`src/rtl/mult_pkg.sv`:
```
// Shared definitions for the shift-and-add multiplier: controller state
// encoding and default operand sizing.
package mult_pkg;

    localparam int DEFAULT_WIDTH = 8;
    localparam int DEFAULT_CNT_W = 4;

    // Encoding is fixed so external checkers can decode the state vector.
    typedef enum logic [1:0] {
        S_IDLE = 2'd0,
        S_CALC = 2'd1,
        S_DONE = 2'd2
    } state_t;

endpackage

```
`src/rtl/somador_nbits.sv`:
```
// Purely combinational WIDTH-bit ripple-carry adder.
// It is built from a chain of 1-bit full adders.
module somador_nbits #(
    parameter int WIDTH = 8
) (
    input  logic [WIDTH-1:0] x,
    input  logic [WIDTH-1:0] y,
    input  logic             cin,
    output logic [WIDTH-1:0] sum,
    output logic             cout
);

    logic [WIDTH:0] c;

    assign c[0] = cin;

    for (genvar i = 0; i < WIDTH; i++) begin : g_fa
        assign sum[i]   = x[i] ^ y[i] ^ c[i];
        assign c[i+1]   = (x[i] & y[i]) | (c[i] & (x[i] ^ y[i]));
    end

    assign cout = c[WIDTH];

endmodule

```
`src/rtl/mult_shift_add_8bits.sv`:
```
// Sequential unsigned shift-and-add multiplier: one adder pass per clock,
// WIDTH iterations per product, with a start/busy/done handshake.
module mult_shift_add_8bits
    import mult_pkg::*;
#(
    parameter int WIDTH = DEFAULT_WIDTH,
    parameter int CNT_W = DEFAULT_CNT_W
) (
    input  logic               clk,
    input  logic               rst,
    input  logic               start,
    input  logic [WIDTH-1:0]   a,
    input  logic [WIDTH-1:0]   b,
    output logic               busy,
    output logic               done,
    output logic [2*WIDTH-1:0] product
);

    // Handshake: start is sampled only while idle (busy=0); the edge that
    // sees start=1 in IDLE accepts a/b. done is a one-cycle pulse marking
    // product valid; product then holds until the next accepted operation.

    state_t state;
    state_t state_nxt;

    logic [WIDTH-1:0] mcand;
    logic [WIDTH-1:0] acc_hi;
    logic [WIDTH-1:0] acc_lo;
    logic [CNT_W-1:0] cnt;
    logic [2*WIDTH-1:0] product_r;

    logic [WIDTH-1:0] addend;
    logic [WIDTH-1:0] sum;
    logic             cout;
    logic             last_iter;

    assign addend    = acc_lo[0] ? mcand : '0;
    assign last_iter = (cnt == CNT_W'(WIDTH - 1));

    somador_nbits #(
        .WIDTH (WIDTH)
    ) u_somador (
        .x    (acc_hi),
        .y    (addend),
        .cin  (1'b0),
        .sum  (sum),
        .cout (cout)
    );

    always_ff @(posedge clk or posedge rst) begin
        if (rst) begin
            state <= S_IDLE;
        end else begin
            state <= state_nxt;
        end
    end

    always_comb begin
        state_nxt = state;
        case (state)
            S_IDLE:  if (start) state_nxt = S_CALC;
            S_CALC:  if (last_iter) state_nxt = S_DONE;
            S_DONE:  state_nxt = S_IDLE;
            default: state_nxt = S_IDLE;
        endcase
    end

    // The adder carry becomes the MSB of the right-shifted accumulator,
    // so no bit of the partial sum is ever dropped.
    always_ff @(posedge clk or posedge rst) begin
        if (rst) begin
            mcand     <= '0;
            acc_hi    <= '0;
            acc_lo    <= '0;
            cnt       <= '0;
            product_r <= '0;
        end else begin
            case (state)
                S_IDLE: begin
                    if (start) begin
                        mcand  <= a;
                        acc_hi <= '0;
                        acc_lo <= b;
                        cnt    <= '0;
                    end
                end
                S_CALC: begin
                    acc_hi <= {cout, sum[WIDTH-1:1]};
                    acc_lo <= {sum[0], acc_lo[WIDTH-1:1]};
                    cnt    <= cnt + CNT_W'(1);
                    if (last_iter) begin
                        product_r <= {cout, sum, acc_lo[WIDTH-1:1]};
                    end
                end
                default: begin
                end
            endcase
        end
    end

    assign busy    = (state != S_IDLE);
    assign done    = (state == S_DONE);
    assign product = product_r;

endmodule

```
`config.mk`:
```
export PLATFORM = ihp-sg13g2
export DESIGN_NAME = mult_shift_add_8bits
export DESIGN_NICKNAME = d
export VERILOG_FILES = /design/src/rtl/mult_pkg.sv /design/src/rtl/somador_nbits.sv /design/src/rtl/mult_shift_add_8bits.sv
export SDC_FILE = /design/constraint.sdc
export NUM_CORES = 1
export LEC_CHECK = 0
export ABC_AREA = 0
export BUFFER_PORTS_ARGS = -buffer_cell sg13g2_buf_2
export CORE_ASPECT_RATIO = 0.75
export CORE_MARGIN = 25
export CORE_UTILIZATION = 57
export DETAILED_ROUTE_END_ITERATION = 10
export GPL_TIMING_DRIVEN = 0
export PLACE_DENSITY = 0.91
export SYNTH_ARGS = -nofsm -noshare
export SYNTH_HDL_FRONTEND = slang
export SYNTH_SLANG_ARGS = --single-unit
```
`constraint.sdc`:
```
create_clock -name clk -period 1.62 [get_ports clk]
set_input_delay 0.162 -clock clk [delete_from_list [all_inputs] [get_ports clk]]
set_output_delay 0.162 -clock clk [all_outputs]
set_load 0.01 [all_outputs]
```
==> results of run 1 <==
[cell usage in the layout (no fill, tap or decap), types with 8 or more instances in the layout]
| cell type | instances |
|---|---|
| a21o_1 | 9 |
| a21oi_1 | 17 |
| a22oi_1 | 9 |
| buf_1 | 30 |
| buf_2 | 39 |
| buf_4 | 9 |
| dfrbpq_1 | 46 |
| inv_1 | 17 |
| mux2_1 | 29 |
| nand2_1 | 34 |
| nor2_1 | 14 |
| o21ai_1 | 25 |
| xnor2_1 | 8 |
[cells by family after synthesis]
family / after synthesis / share of synthesized area (%)
AND/OR/NAND/NOR: 82 / 15.5
AO/OA/AOI/OAI: 64 / 14.6
flip-flops: 46 / 50.6
multiplexers: 29 / 11.8
buffers and inverters: 26 / 3.66
XOR/XNOR: 12 / 3.91
[power groups by stage]
stage | Clock, mW | Combinational [mW] | Sequential (mW)
4_1_cts | 0.463 | 1.76 | 2.53
5_1_grt | 0.509 | 1.99 | 2.58
3_5_place_dp | 0 | 1.73 | 2.54
6_report | 0.459 | 1.80 | 2.53
2_1_floorplan | 0 | 1.22 | 2.50
3_3_place_gp | 0 | 1.61 | 2.53
[registers in the layout, indices dropped and copies added, names as in the netlist]
register and flops:
product 16, acc_hi 8, acc_lo 8, mcand 8, cnt 4, state 2
[worst min-delay path by stage]
stage                            from           to  slack (ns)  depth (start not counted)
final                            a[4]     mcand[4]        0.11                          2
after global routing             a[4]     mcand[4]        0.08                          2
after CTS                        a[4]     mcand[4]        0.10                          2
after detailed placement  product[13]  product[13]        0.28                          2
after global placement    product[13]  product[13]        0.27                          2
after floorplan             acc_lo[7]    acc_lo[7]        0.27                          2
[synthesized netlist by cell type (all sizes together)]
library cell / instances / share of area (%)
nand2: 35 / 5.7
a22oi: 9 / 2.2
a21oi: 17 / 3.5
and3: 1 / 0.28
buf: 11 / 1.8
mux2: 29 / 12
nand4: 5 / 1.2
nor2: 14 / 2.3
or4: 1 / 0.33
and2: 5 / 1.0
nor2b: 1 / 0.20
xor2: 4 / 1.3
o21ai: 25 / 5.1
nor3: 4 / 0.81
or2: 3 / 0.61
nand2b: 3 / 0.61
a21o: 9 / 2.6
inv: 15 / 1.8
nand3b: 1 / 0.28
xnor2: 8 / 2.6
a221oi: 4 / 1.3
dfrbpq: 46 / 51
nor4: 3 / 0.73
nand3: 4 / 0.81
or3: 2 / 0.57
[routing by layer]
layer | vias to the layer above | global-route usage, % | part of all wire [%] | routed length [um]
Metal1 | 1086 | - | - | -
Metal2 | 956 | 15.9 | 53 | 4760
Metal3 | 80 | 10.3 | 43 | 3860
Metal4 | 0 | 0.0955 | 4.3 | 391
Metal5 | - | 0 | 0 | 0
[repair_timing]
| action | 4_1_cts | 5_1_grt |
|---|---|---|
| gates resized for setup | 2 | 2 |
| setup endpoints to repair | 7 | 15 |
| pin swaps | 0 | 1 |
| setup buffers | 0 | 5 |
[layout make-up]
cell class,count,area [um^2]
Inverter,15,81.6
Clock buffer,9,131
Sequential cell,46,2250
Timing Repair Buffer,58,490
Multi-Input combinational cell,187,2050
Clock inverter,2,10.9
Buffer,11,81.6
Fill cell,333,2180
==> results.py, run 1 <==
metrics = {
    "worst_setup_path": {
        "cpLargestDelayFamily": "buffers and inverters",
        "path_buf_inv": 6,
        "critPathSlowestCell": "buf_1",
        "rr_startpoint": "state[0]",
        "crit_fanout": 8,
        "cp-end-kind": "register",
        "ff2ff_path_depth": 9,
        "endpoint": "acc_hi[4]",
        "cpPeakStageDelay_ns": 0.21,
        "crit_type": "reg -> reg",
        "crit_start": "state[0]",
        "r2r_setup_slack_ns": 0.11,
        "r2r-end": "acc_hi[4]",
        "cp.depth": 9,
        "critPathRequiredTime_ns": 1.72,
        "crit_top_cell": "buf_1",
        "crit_chain": "buf_1 -> buf_1 -> nand2_1 -> buf_1 -> buf_2 -> buf_1 -> buf_1 -> or3_1 -> nand4_1",
        "startpoint_type": "register",
        "arrival_ns": 1.61,
    },
    "sta": {
        "tightest_slew_ns": 0.304,
        "rsz0062_at_grt": "false",
        "worst_slack_ns": 0.112,
        "drv_fanout": 0,
        "maxSlewHeadroom_pct": 87.9,
        "fmax_mhz": 663,
        "fin_skew_ns": 0.0114,
        "hold_viol_final": 0,
        "finalCriticalPeriod_ns": 1.51,
        "setup_viol": 0,
        "slew_violations": 0,
        "hold_slack_ns": 0.110,
        "period_share_pct": 93.1,
        "fin_setup_tns_ns": 0,
    },
    "global_route": {
        "grt-ovfl-total": 0,
        "first_global_vias": 2171,
        "grt_usage_pct": 6.41,
        "antenna_found_initial": 0,
        "grt_pass1_wl_um": 14000,
        "grt_max_degree": 9,
    },
    "routing": {
        "post_drt_wl_per_cell_um": 27.5,
        "drc": 0,
        "initialDrtViolationCount": 179,
        "postRouteAntennaNets": 0,
        "vias_per_cell": 6.47,
        "wirelength_um": 9020,
        "drtPass1Iterations": 4,
        "routed-via-count": 2122,
    },
    "synth": {
        "synthesis.area_um2": 4460,
        "synth_fp_nets": 278,
        "avgSynthCellArea_um2": 17.2,
        "yosysWarningCount": 1,
        "syn_inst": 259,
        "synth-seq-area-share_pct": 50.6,
        "synth_cell_types": 26,
        "yosys_register_bits": 46,
    },
    "clocking": {
        "cts_buffers": 9,
        "htree_levels": 3,
        "cts_hold_buffers": 0,
        "clockBufferDepth": 2,
        "clock_sinks": 46,
        "clk_pin_slew_ns": 0.05,
        "cts_tree": "built",
        "ctsRootBufferMaster": "buf_4",
        "clk_latency_ns": 0.24,
    },
    "pwr": {
        "power.density_nw_per_um2": 939,
        "power_leakage_nw": 167,
        "sw_frac_of_total_pct": 31.2,
        "total_power_mw": 4.79,
        "power.share.clock_pct": 9.6,
        "internal-power_mw": 3.29,
        "combPwrFrac_pct": 37.5,
        "ir_drop_uv": 11000,
        "p_switching_mw": 1.49,
        "seqPwrFrac_pct": 52.9,
    },
    "floorplan": {
        "start_util_pct": 61.3,
        "std_cell_rows": 19,
        "core_area_um2": 7270,
        "pin_count": 37,
        "nWellTaps": 0,
        "die_h_um": 127,
        "die-area_um2": 19300,
        "die_x_um": 152,
    },
    "place": {
        "globalplace.congestion": 0.461,
        "hpwl_um": 6830,
        "port-buffer-count": 36,
        "dp.cells": 312,
        "postPlaceCellArea_um2": 4910,
        "dp_slack_ns": -0.115,
    },
    "cells_and_area": {
        "final_area_um2": 5100,
        "drive_above_1_share_pct": 15.2,
        "num_antenna_cells": 0,
        "fin_cells": 328,
        "fin_util_pct": 70.1,
        "area_growth_pct": 14.3,
        "fin_nets": 347,
    },
    "outcome": {
        "status": "completed",
    },
    "job": {
        "drv_cap": 0,
    },
    "min_path": {
        "hold_path_class": "in -> reg",
    },
}
(Power assumes the default switching activity.)
==> run 2: changes to the inputs <==
Settings changed: SYNTH_HIERARCHICAL from default to 1.
==> results.py, run 2 <==
metrics = {
    "worst_setup_path": {
        "crit_start": "acc_lo[0]",
        "rr_startpoint": "acc_lo[0]",
        "cp-end-kind": "register",
        "startpoint_type": "register",
        "arrival_ns": 1.66,
        "crit_fanout": 8,
        "crit_type": "reg -> reg",
        "critPathRequiredTime_ns": 1.75,
    },
    "clocking": {
        "clock_sinks": 46,
        "clk_pin_slew_ns": 0.05,
        "htree_levels": 3,
        "cts_buffers": 9,
        "clk_latency_ns": 0.24,
        "cts_tree": "built",
        "ctsRootBufferMaster": "buf_4",
        "clockBufferDepth": 2,
    },
    "floorplan": {
        "pin_count": 37,
        "start_util_pct": 61.0,
        "nWellTaps": 0,
        "core_area_um2": 7240,
        "die_h_um": 126,
        "std_cell_rows": 19,
        "die_x_um": 152,
        "die-area_um2": 19100,
    },
    "synth": {
        "synth_common_cells": "46 x dfrbpq_1, 29 x o21ai_1, 18 x and2_1, 18 x mux2_1, 13 x xnor2_1",
        "yosys_register_bits": 46,
        "synth-seq-area-share_pct": 51.1,
        "synthesis.area_um2": 4410,
        "avgSynthCellArea_um2": 18.9,
        "synth.top_cell.area_share_pct": 51.1,
        "post-synth-top-count-cell": "dfrbpq_1",
        "synth_ff_type": "dfrbpq_1",
        "yosysWarningCount": 4,
        "synth_area_leaders": "dfrbpq_1 51%, mux2_1 7.4%, o21ai_1 6.0%, xnor2_1 4.3%, mux2_2 4.1%",
        "syn_inst": 234,
        "yosysTopAreaCell": "dfrbpq_1",
        "synth_cell_types": 32,
    },
    "pwr": {
        "power_leakage_nw": 174,
        "sw_frac_of_total_pct": 26.5,
        "combPwrFrac_pct": 34.2,
        "internal-power_mw": 3.24,
        "seqPwrFrac_pct": 55.6,
        "p_switching_mw": 1.17,
        "power.share.clock_pct": 10.3,
        "power.density_nw_per_um2": 870,
        "ir_drop_uv": 7950,
    },
    "sta": {
        "fmax_mhz": 651,
        "tightest_slew_ns": 0.272,
        "drv_fanout": 0,
        "hold_slack_ns": 0.110,
        "period_share_pct": 94.8,
        "setup_viol": 0,
        "maxSlewHeadroom_pct": 89.1,
        "fin_skew_ns": 0.00736,
        "finalCriticalPeriod_ns": 1.54,
        "slew_violations": 0,
        "rsz0062_at_grt": "false",
        "hold_viol_final": 0,
    },
    "place": {
        "port-buffer-count": 35,
        "hpwl_um": 6250,
        "postPlaceCellArea_um2": 4890,
        "globalplace.congestion": 0.462,
    },
    "cells_and_area": {
        "final_area_um2": 5070,
        "num_antenna_cells": 0,
        "final_common_cell": "dfrbpq_1",
        "fin_nets": 325,
        "final_cell_mix": "46 x dfrbpq_1, 41 x buf_2, 29 x o21ai_1, 27 x buf_1, 18 x mux2_1",
        "drive_above_1_share_pct": 21.9,
        "largest_register_ffs": 16,
        "fillers": 320,
        "fin_util_pct": 70.0,
        "area_growth_pct": 14.8,
    },
    "routing": {
        "drtPass1Iterations": 4,
        "routed-via-count": 1931,
        "drc": 0,
        "initialDrtViolationCount": 96,
        "post_drt_wl_per_cell_um": 26.3,
        "postRouteAntennaNets": 0,
        "vias_per_cell": 6.31,
        "wirelength_um": 8040,
    },
    "global_route": {
        "antenna_found_initial": 0,
        "first_global_vias": 1911,
        "grt_usage_pct": 6.01,
        "grt_pass1_wl_um": 12600,
        "grt_max_degree": 9,
        "grt-ovfl-total": 0,
    },
    "outcome": {
        "status": "completed",
    },
    "min_path": {
        "min-delay-start": "a[6]",
        "hold_path_class": "in -> reg",
    },
    "job": {
        "drv_cap": 0,
    },
}
==> run 2: changes by cell type in the layout (fill, tap and decap cells not counted), sizes merged, moves of 4 or more <==
cell | before | now
nand2 | 35 | 7
a21oi | 17 | 3
and2 | 5 | 18
nor2b | 1 | 12
inv | 17 | 7
nor3 | 4 | 10
nand4 | 5 | 0
xnor2 | 8 | 13
o21ai | 25 | 29
==> run 2: layer usage <==
layer	GRT usage [%]	routed length, um	share of wire (%)
Metal3	8.62	3390	42
Metal5	0	0	0
Metal2	16.4	4350	54
Metal4	0.0719	310	3.9
==> run 2: timing repair <==
item	CTS	global route
setup buffers	2	2
hold endpoints to repair	0	0
endpoints found under the setup margin	8	8
hold buffers	0	0
resized for setup	1	2
pin swaps	1	1
==> run 2: cell type report <==
cell class	count	area, um^2	share of cell area (%)
sequential	46	2250	44.5
buffer	13	178	3.51
multi-input combinational	169	1950	38.5
inverter	5	27.2	0.537
clock inverter	2	10.9	0.215
timing repair buffer	59	497	9.81
clock buffer	9	131	2.58
tie	3	21.8	0.429
==> run 2: path summary, 6_finish.rpt <==
path	slack, ns	cells after the start	to
max	0.08	12	acc_hi[5]
min	0.11	2	mcand[6]
max reg2reg	0.08	12	acc_hi[5]
min reg2reg	0.31	2	acc_lo[0]
max in group asynchronous	0.98	4	acc_hi[7]
min in group asynchronous	0.29	3	product[9]
==> run 2: cell families (layout without fill, tap and decap cells) <==
group                     Yosys count  in the layout  synth area share, %
and+or+nand+nor                    75             75                 15.7
DFF                                46             46                 51.1
buffers and inverters              18             88                 4.64
muxes                              27             27                 11.5
AOI/OAI and AO/OA                  52             52                 12.1
other                               1              3                0.164
xor gates and xnor gates           15             15                 4.93
==> run 2: power by group through the flow <==
stage	clock network [mW]	logic (mW)	registers, mW
after floorplan	0	1.06	2.45
after global placement	0	1.36	2.47
after detailed placement	0	1.48	2.47
after CTS	0.460	1.49	2.45
after global routing	0.510	1.66	2.50
final	0.454	1.51	2.45
==> run 2: critical path, stage by stage, from the launching register on <==
cell and delay, ns:
dfrbpq_1 0.20, buf_2 0.13, and2_1 0.13, buf_8 0.09
nor3_2 0.04, or4_1 0.21, a22oi_1 0.08, buf_2 0.13
buf_1 0.11, o21ai_1 0.05, and3_1 0.09, and2_1 0.07
a21o_1 0.10
==> run 2: stage by stage <==
step	setup TNS, ns	cells	worst slack (ns)	total power, mW
after floorplan	0	236	0.255	3.51
after global placement	0	271	0.0253	3.83
after detailed placement	-0.283	291	-0.0835	3.95
after CTS	0	304	0.0307	4.41
after global routing	0	306	0.00300	4.67
final	0	306	0.0843	4.41
==> run 3: changes to the inputs <==
Settings changed: ABC_AREA 0 to 1, CORE_UTILIZATION 57 to 56.
==> results.py, run 3 <==
metrics = {
    "worst_setup_path": {
        "crit_fanout": 8,
        "rr_startpoint": "acc_lo[0]",
        "startpoint_type": "register",
        "arrival_ns": 1.63,
        "crit_type": "reg -> reg",
        "crit_start": "acc_lo[0]",
        "ff2ff_path_depth": 21,
        "r2r-end": "product[14]",
        "critPathRequiredTime_ns": 1.73,
        "r2r_setup_slack_ns": 0.1,
        "cp-end-kind": "register",
    },
    "global_route": {
        "grt_usage_pct": 6.06,
        "grt-ovfl-total": 0,
        "grt_pass1_wl_um": 12700,
        "antenna_found_initial": 0,
        "first_global_vias": 2029,
        "grt_max_degree": 9,
    },
    "sta": {
        "drv_fanout": 0,
        "hold_slack_ns": 0.0927,
        "period_share_pct": 93.9,
        "hold_viol_final": 0,
        "fmax_mhz": 658,
        "fin_skew_ns": 0.00476,
        "tightest_slew_ns": 0.320,
        "setup_viol": 0,
        "slew_violations": 0,
        "finalCriticalPeriod_ns": 1.52,
        "maxSlewHeadroom_pct": 87.3,
    },
    "floorplan": {
        "die-area_um2": 18600,
        "die_h_um": 125,
        "nWellTaps": 0,
        "pin_count": 37,
        "std_cell_rows": 19,
        "core_area_um2": 7100,
        "die_x_um": 149,
        "start_util_pct": 58.5,
    },
    "synth": {
        "synth_common_cells": "92 x nand2_1, 46 x dfrbpq_1, 32 x inv_1",
        "synth-seq-area-share_pct": 54.2,
        "synth_cell_types": 18,
        "yosys_register_bits": 46,
        "post-synth-top-count-cell": "nand2_1",
        "yosysTopAreaCell": "dfrbpq_1",
        "syn_inst": 277,
        "avgSynthCellArea_um2": 15.0,
        "synth_area_leaders": "dfrbpq_1 54%, nand2_1 16%, o21ai_1 6.3%, nand3_1 5.9%, xor2_1 4.5%",
        "synth_fp_nets": 296,
        "synthesis.area_um2": 4150,
        "synth.top_cell.area_share_pct": 54.2,
        "yosysWarningCount": 4,
        "synth_ff_type": "dfrbpq_1",
    },
    "min_path": {
        "holdPathStages": 3,
        "hold_path_class": "in -> reg",
        "hold_end": "mcand[7]",
        "min-delay-start": "a[7]",
    },
    "routing": {
        "drtPass1Iterations": 4,
        "drc": 0,
        "routed-via-count": 1942,
        "wirelength_um": 7990,
        "post_drt_wl_per_cell_um": 23.2,
        "vias_per_cell": 5.63,
        "dr_wl_metal3_um": 3530,
        "wl_metal2_um": 4280,
        "postRouteAntennaNets": 0,
        "initialDrtViolationCount": 80,
        "wl_metal4_um": 185,
    },
    "cells_and_area": {
        "area_growth_pct": 15.7,
        "final_common_cell": "nand2_1",
        "regArea_um2": 2260,
        "fin_cells": 345,
        "final_cell_mix": "89 x nand2_1, 45 x dfrbpq_1, 37 x buf_2, 33 x inv_1, 30 x buf_1",
        "fin_nets": 364,
        "drive_above_1_share_pct": 20.0,
        "largest_register_ffs": 16,
        "multi_input_area_um2": 1620,
        "fillers": 340,
        "num_antenna_cells": 0,
    },
    "pwr": {
        "power.share.clock_pct": 10.2,
        "ir_drop_uv": 10400,
        "power.density_nw_per_um2": 923,
        "internal-power_mw": 3.09,
        "seqPwrFrac_pct": 56.0,
        "p_switching_mw": 1.35,
        "power_leakage_nw": 173,
        "combPwrFrac_pct": 33.9,
        "sw_frac_of_total_pct": 30.4,
    },
    "clocking": {
        "clk_latency_ns": 0.23,
        "htree_levels": 3,
        "clockBufferDepth": 2,
        "cts_tree": "built",
        "ctsRootBufferMaster": "buf_4",
        "clock_sinks": 46,
        "clk_pin_slew_ns": 0.05,
        "cts_buffers": 9,
    },
    "outcome": {
        "status": "completed",
    },
    "place": {
        "port-buffer-count": 36,
        "globalplace.congestion": 0.506,
        "hpwl_um": 6340,
        "dp.cells": 334,
    },
    "job": {
        "drv_cap": 0,
    },
}
-- run 3: kinds of logic (layout without fill, tap and decap cells) --
family                    count (synthesis)  in the layout  share of synthesized area, %
and+or+nand+nor                         139            139                          26.9
DFF                                      46             46                          54.2
buffers and inverters                    45            113                          6.77
AOI/OAI and AO/OA                        32             32                          6.99
xor gates and xnor gates                 14             14                          4.89
other                                     1              1                         0.175
-- run 3: worst max-delay path by stage --
| stage | endpoint | slack (ns) | cells past startpoint |
|---|---|---|---|
| after floorplan | product[15] | 0.20 | 20 |
| after global placement | product[14] | 0.03 | 21 |
| after detailed placement | product[14] | -0.05 | 22 |
| after CTS | product[14] | 0.009 | 21 |
| after global routing | product[14] | -0.008 | 20 |
| final | product[14] | 0.1 | 21 |
-- run 3: final cells by class --
cell class / instances / area share, %
plain buffers: 11 / 1.85
clock buffers: 9 / 2.72
clock inverters: 2 / 0.227
inverters: 33 / 3.89
multi-input cells: 185 / 33.8
flip-flops and latches: 46 / 46.9
tie cells: 1 / 0.151
repair buffers: 58 / 10.5
-- run 3: through the flow --
stage	setup slack (ns)	instance area [um^2]	power, mW	TNS, ns	utilization [%]
after CTS	0.00939	4780	4.41	0	67.3
after floorplan	0.199	4150	3.44	0	-
after global routing	-0.00835	4810	4.70	-0.00835	67.7
final	0.0995	4810	4.44	0	67.7
after detailed placement	-0.0504	4630	3.95	-0.132	65.3
after global placement	0.0288	4480	3.82	0	63.1
-- run 3: routing by layer --
| layer | vias to the layer above | part of all wire (%) | global-route usage, % |
|---|---|---|---|
| Metal4 | 0 | 2.3 | 0 |
| Metal3 | 39 | 44 | 9.69 |
| Metal1 | 1034 | - | - |
| Metal2 | 869 | 54 | 15.1 |
| Metal5 | - | 0 | 0 |
-- run 3: critical path: stages (launching register included) --
cell      delay [ns]
dfrbpq_2        0.20
buf_8           0.08
nand2_1         0.06
inv_2           0.04
nand2_1         0.06
o21ai_1         0.07
nand2_1         0.09
nand2_2         0.05
nand2_2         0.05
nand2_2         0.05
nand2_2         0.05
nand2_2         0.06
nand2_2         0.05
nand2_2         0.05
nand2_2         0.05
nand2_2         0.05
nand2_2         0.06
nand2_2         0.05
nand2_2         0.06
nand2_2         0.05
nand3_1         0.08
nand2_1         0.05
-- run 3: power groups by stage --
stage	Combinational (mW)	Clock (mW)	Sequential, mW
3_5_place_dp	1.46	0	2.50
6_report	1.50	0.451	2.48
4_1_cts	1.47	0.454	2.48
2_1_floorplan	0.956	0	2.48
3_3_place_gp	1.34	0	2.47
5_1_grt	1.68	0.495	2.53
-- run 3: repair_timing --
action,CTS,global route
pin swaps,0,1
resized for setup,2,6
setup endpoints to repair,6,7
hold buffers,0,0
setup buffers,0,1
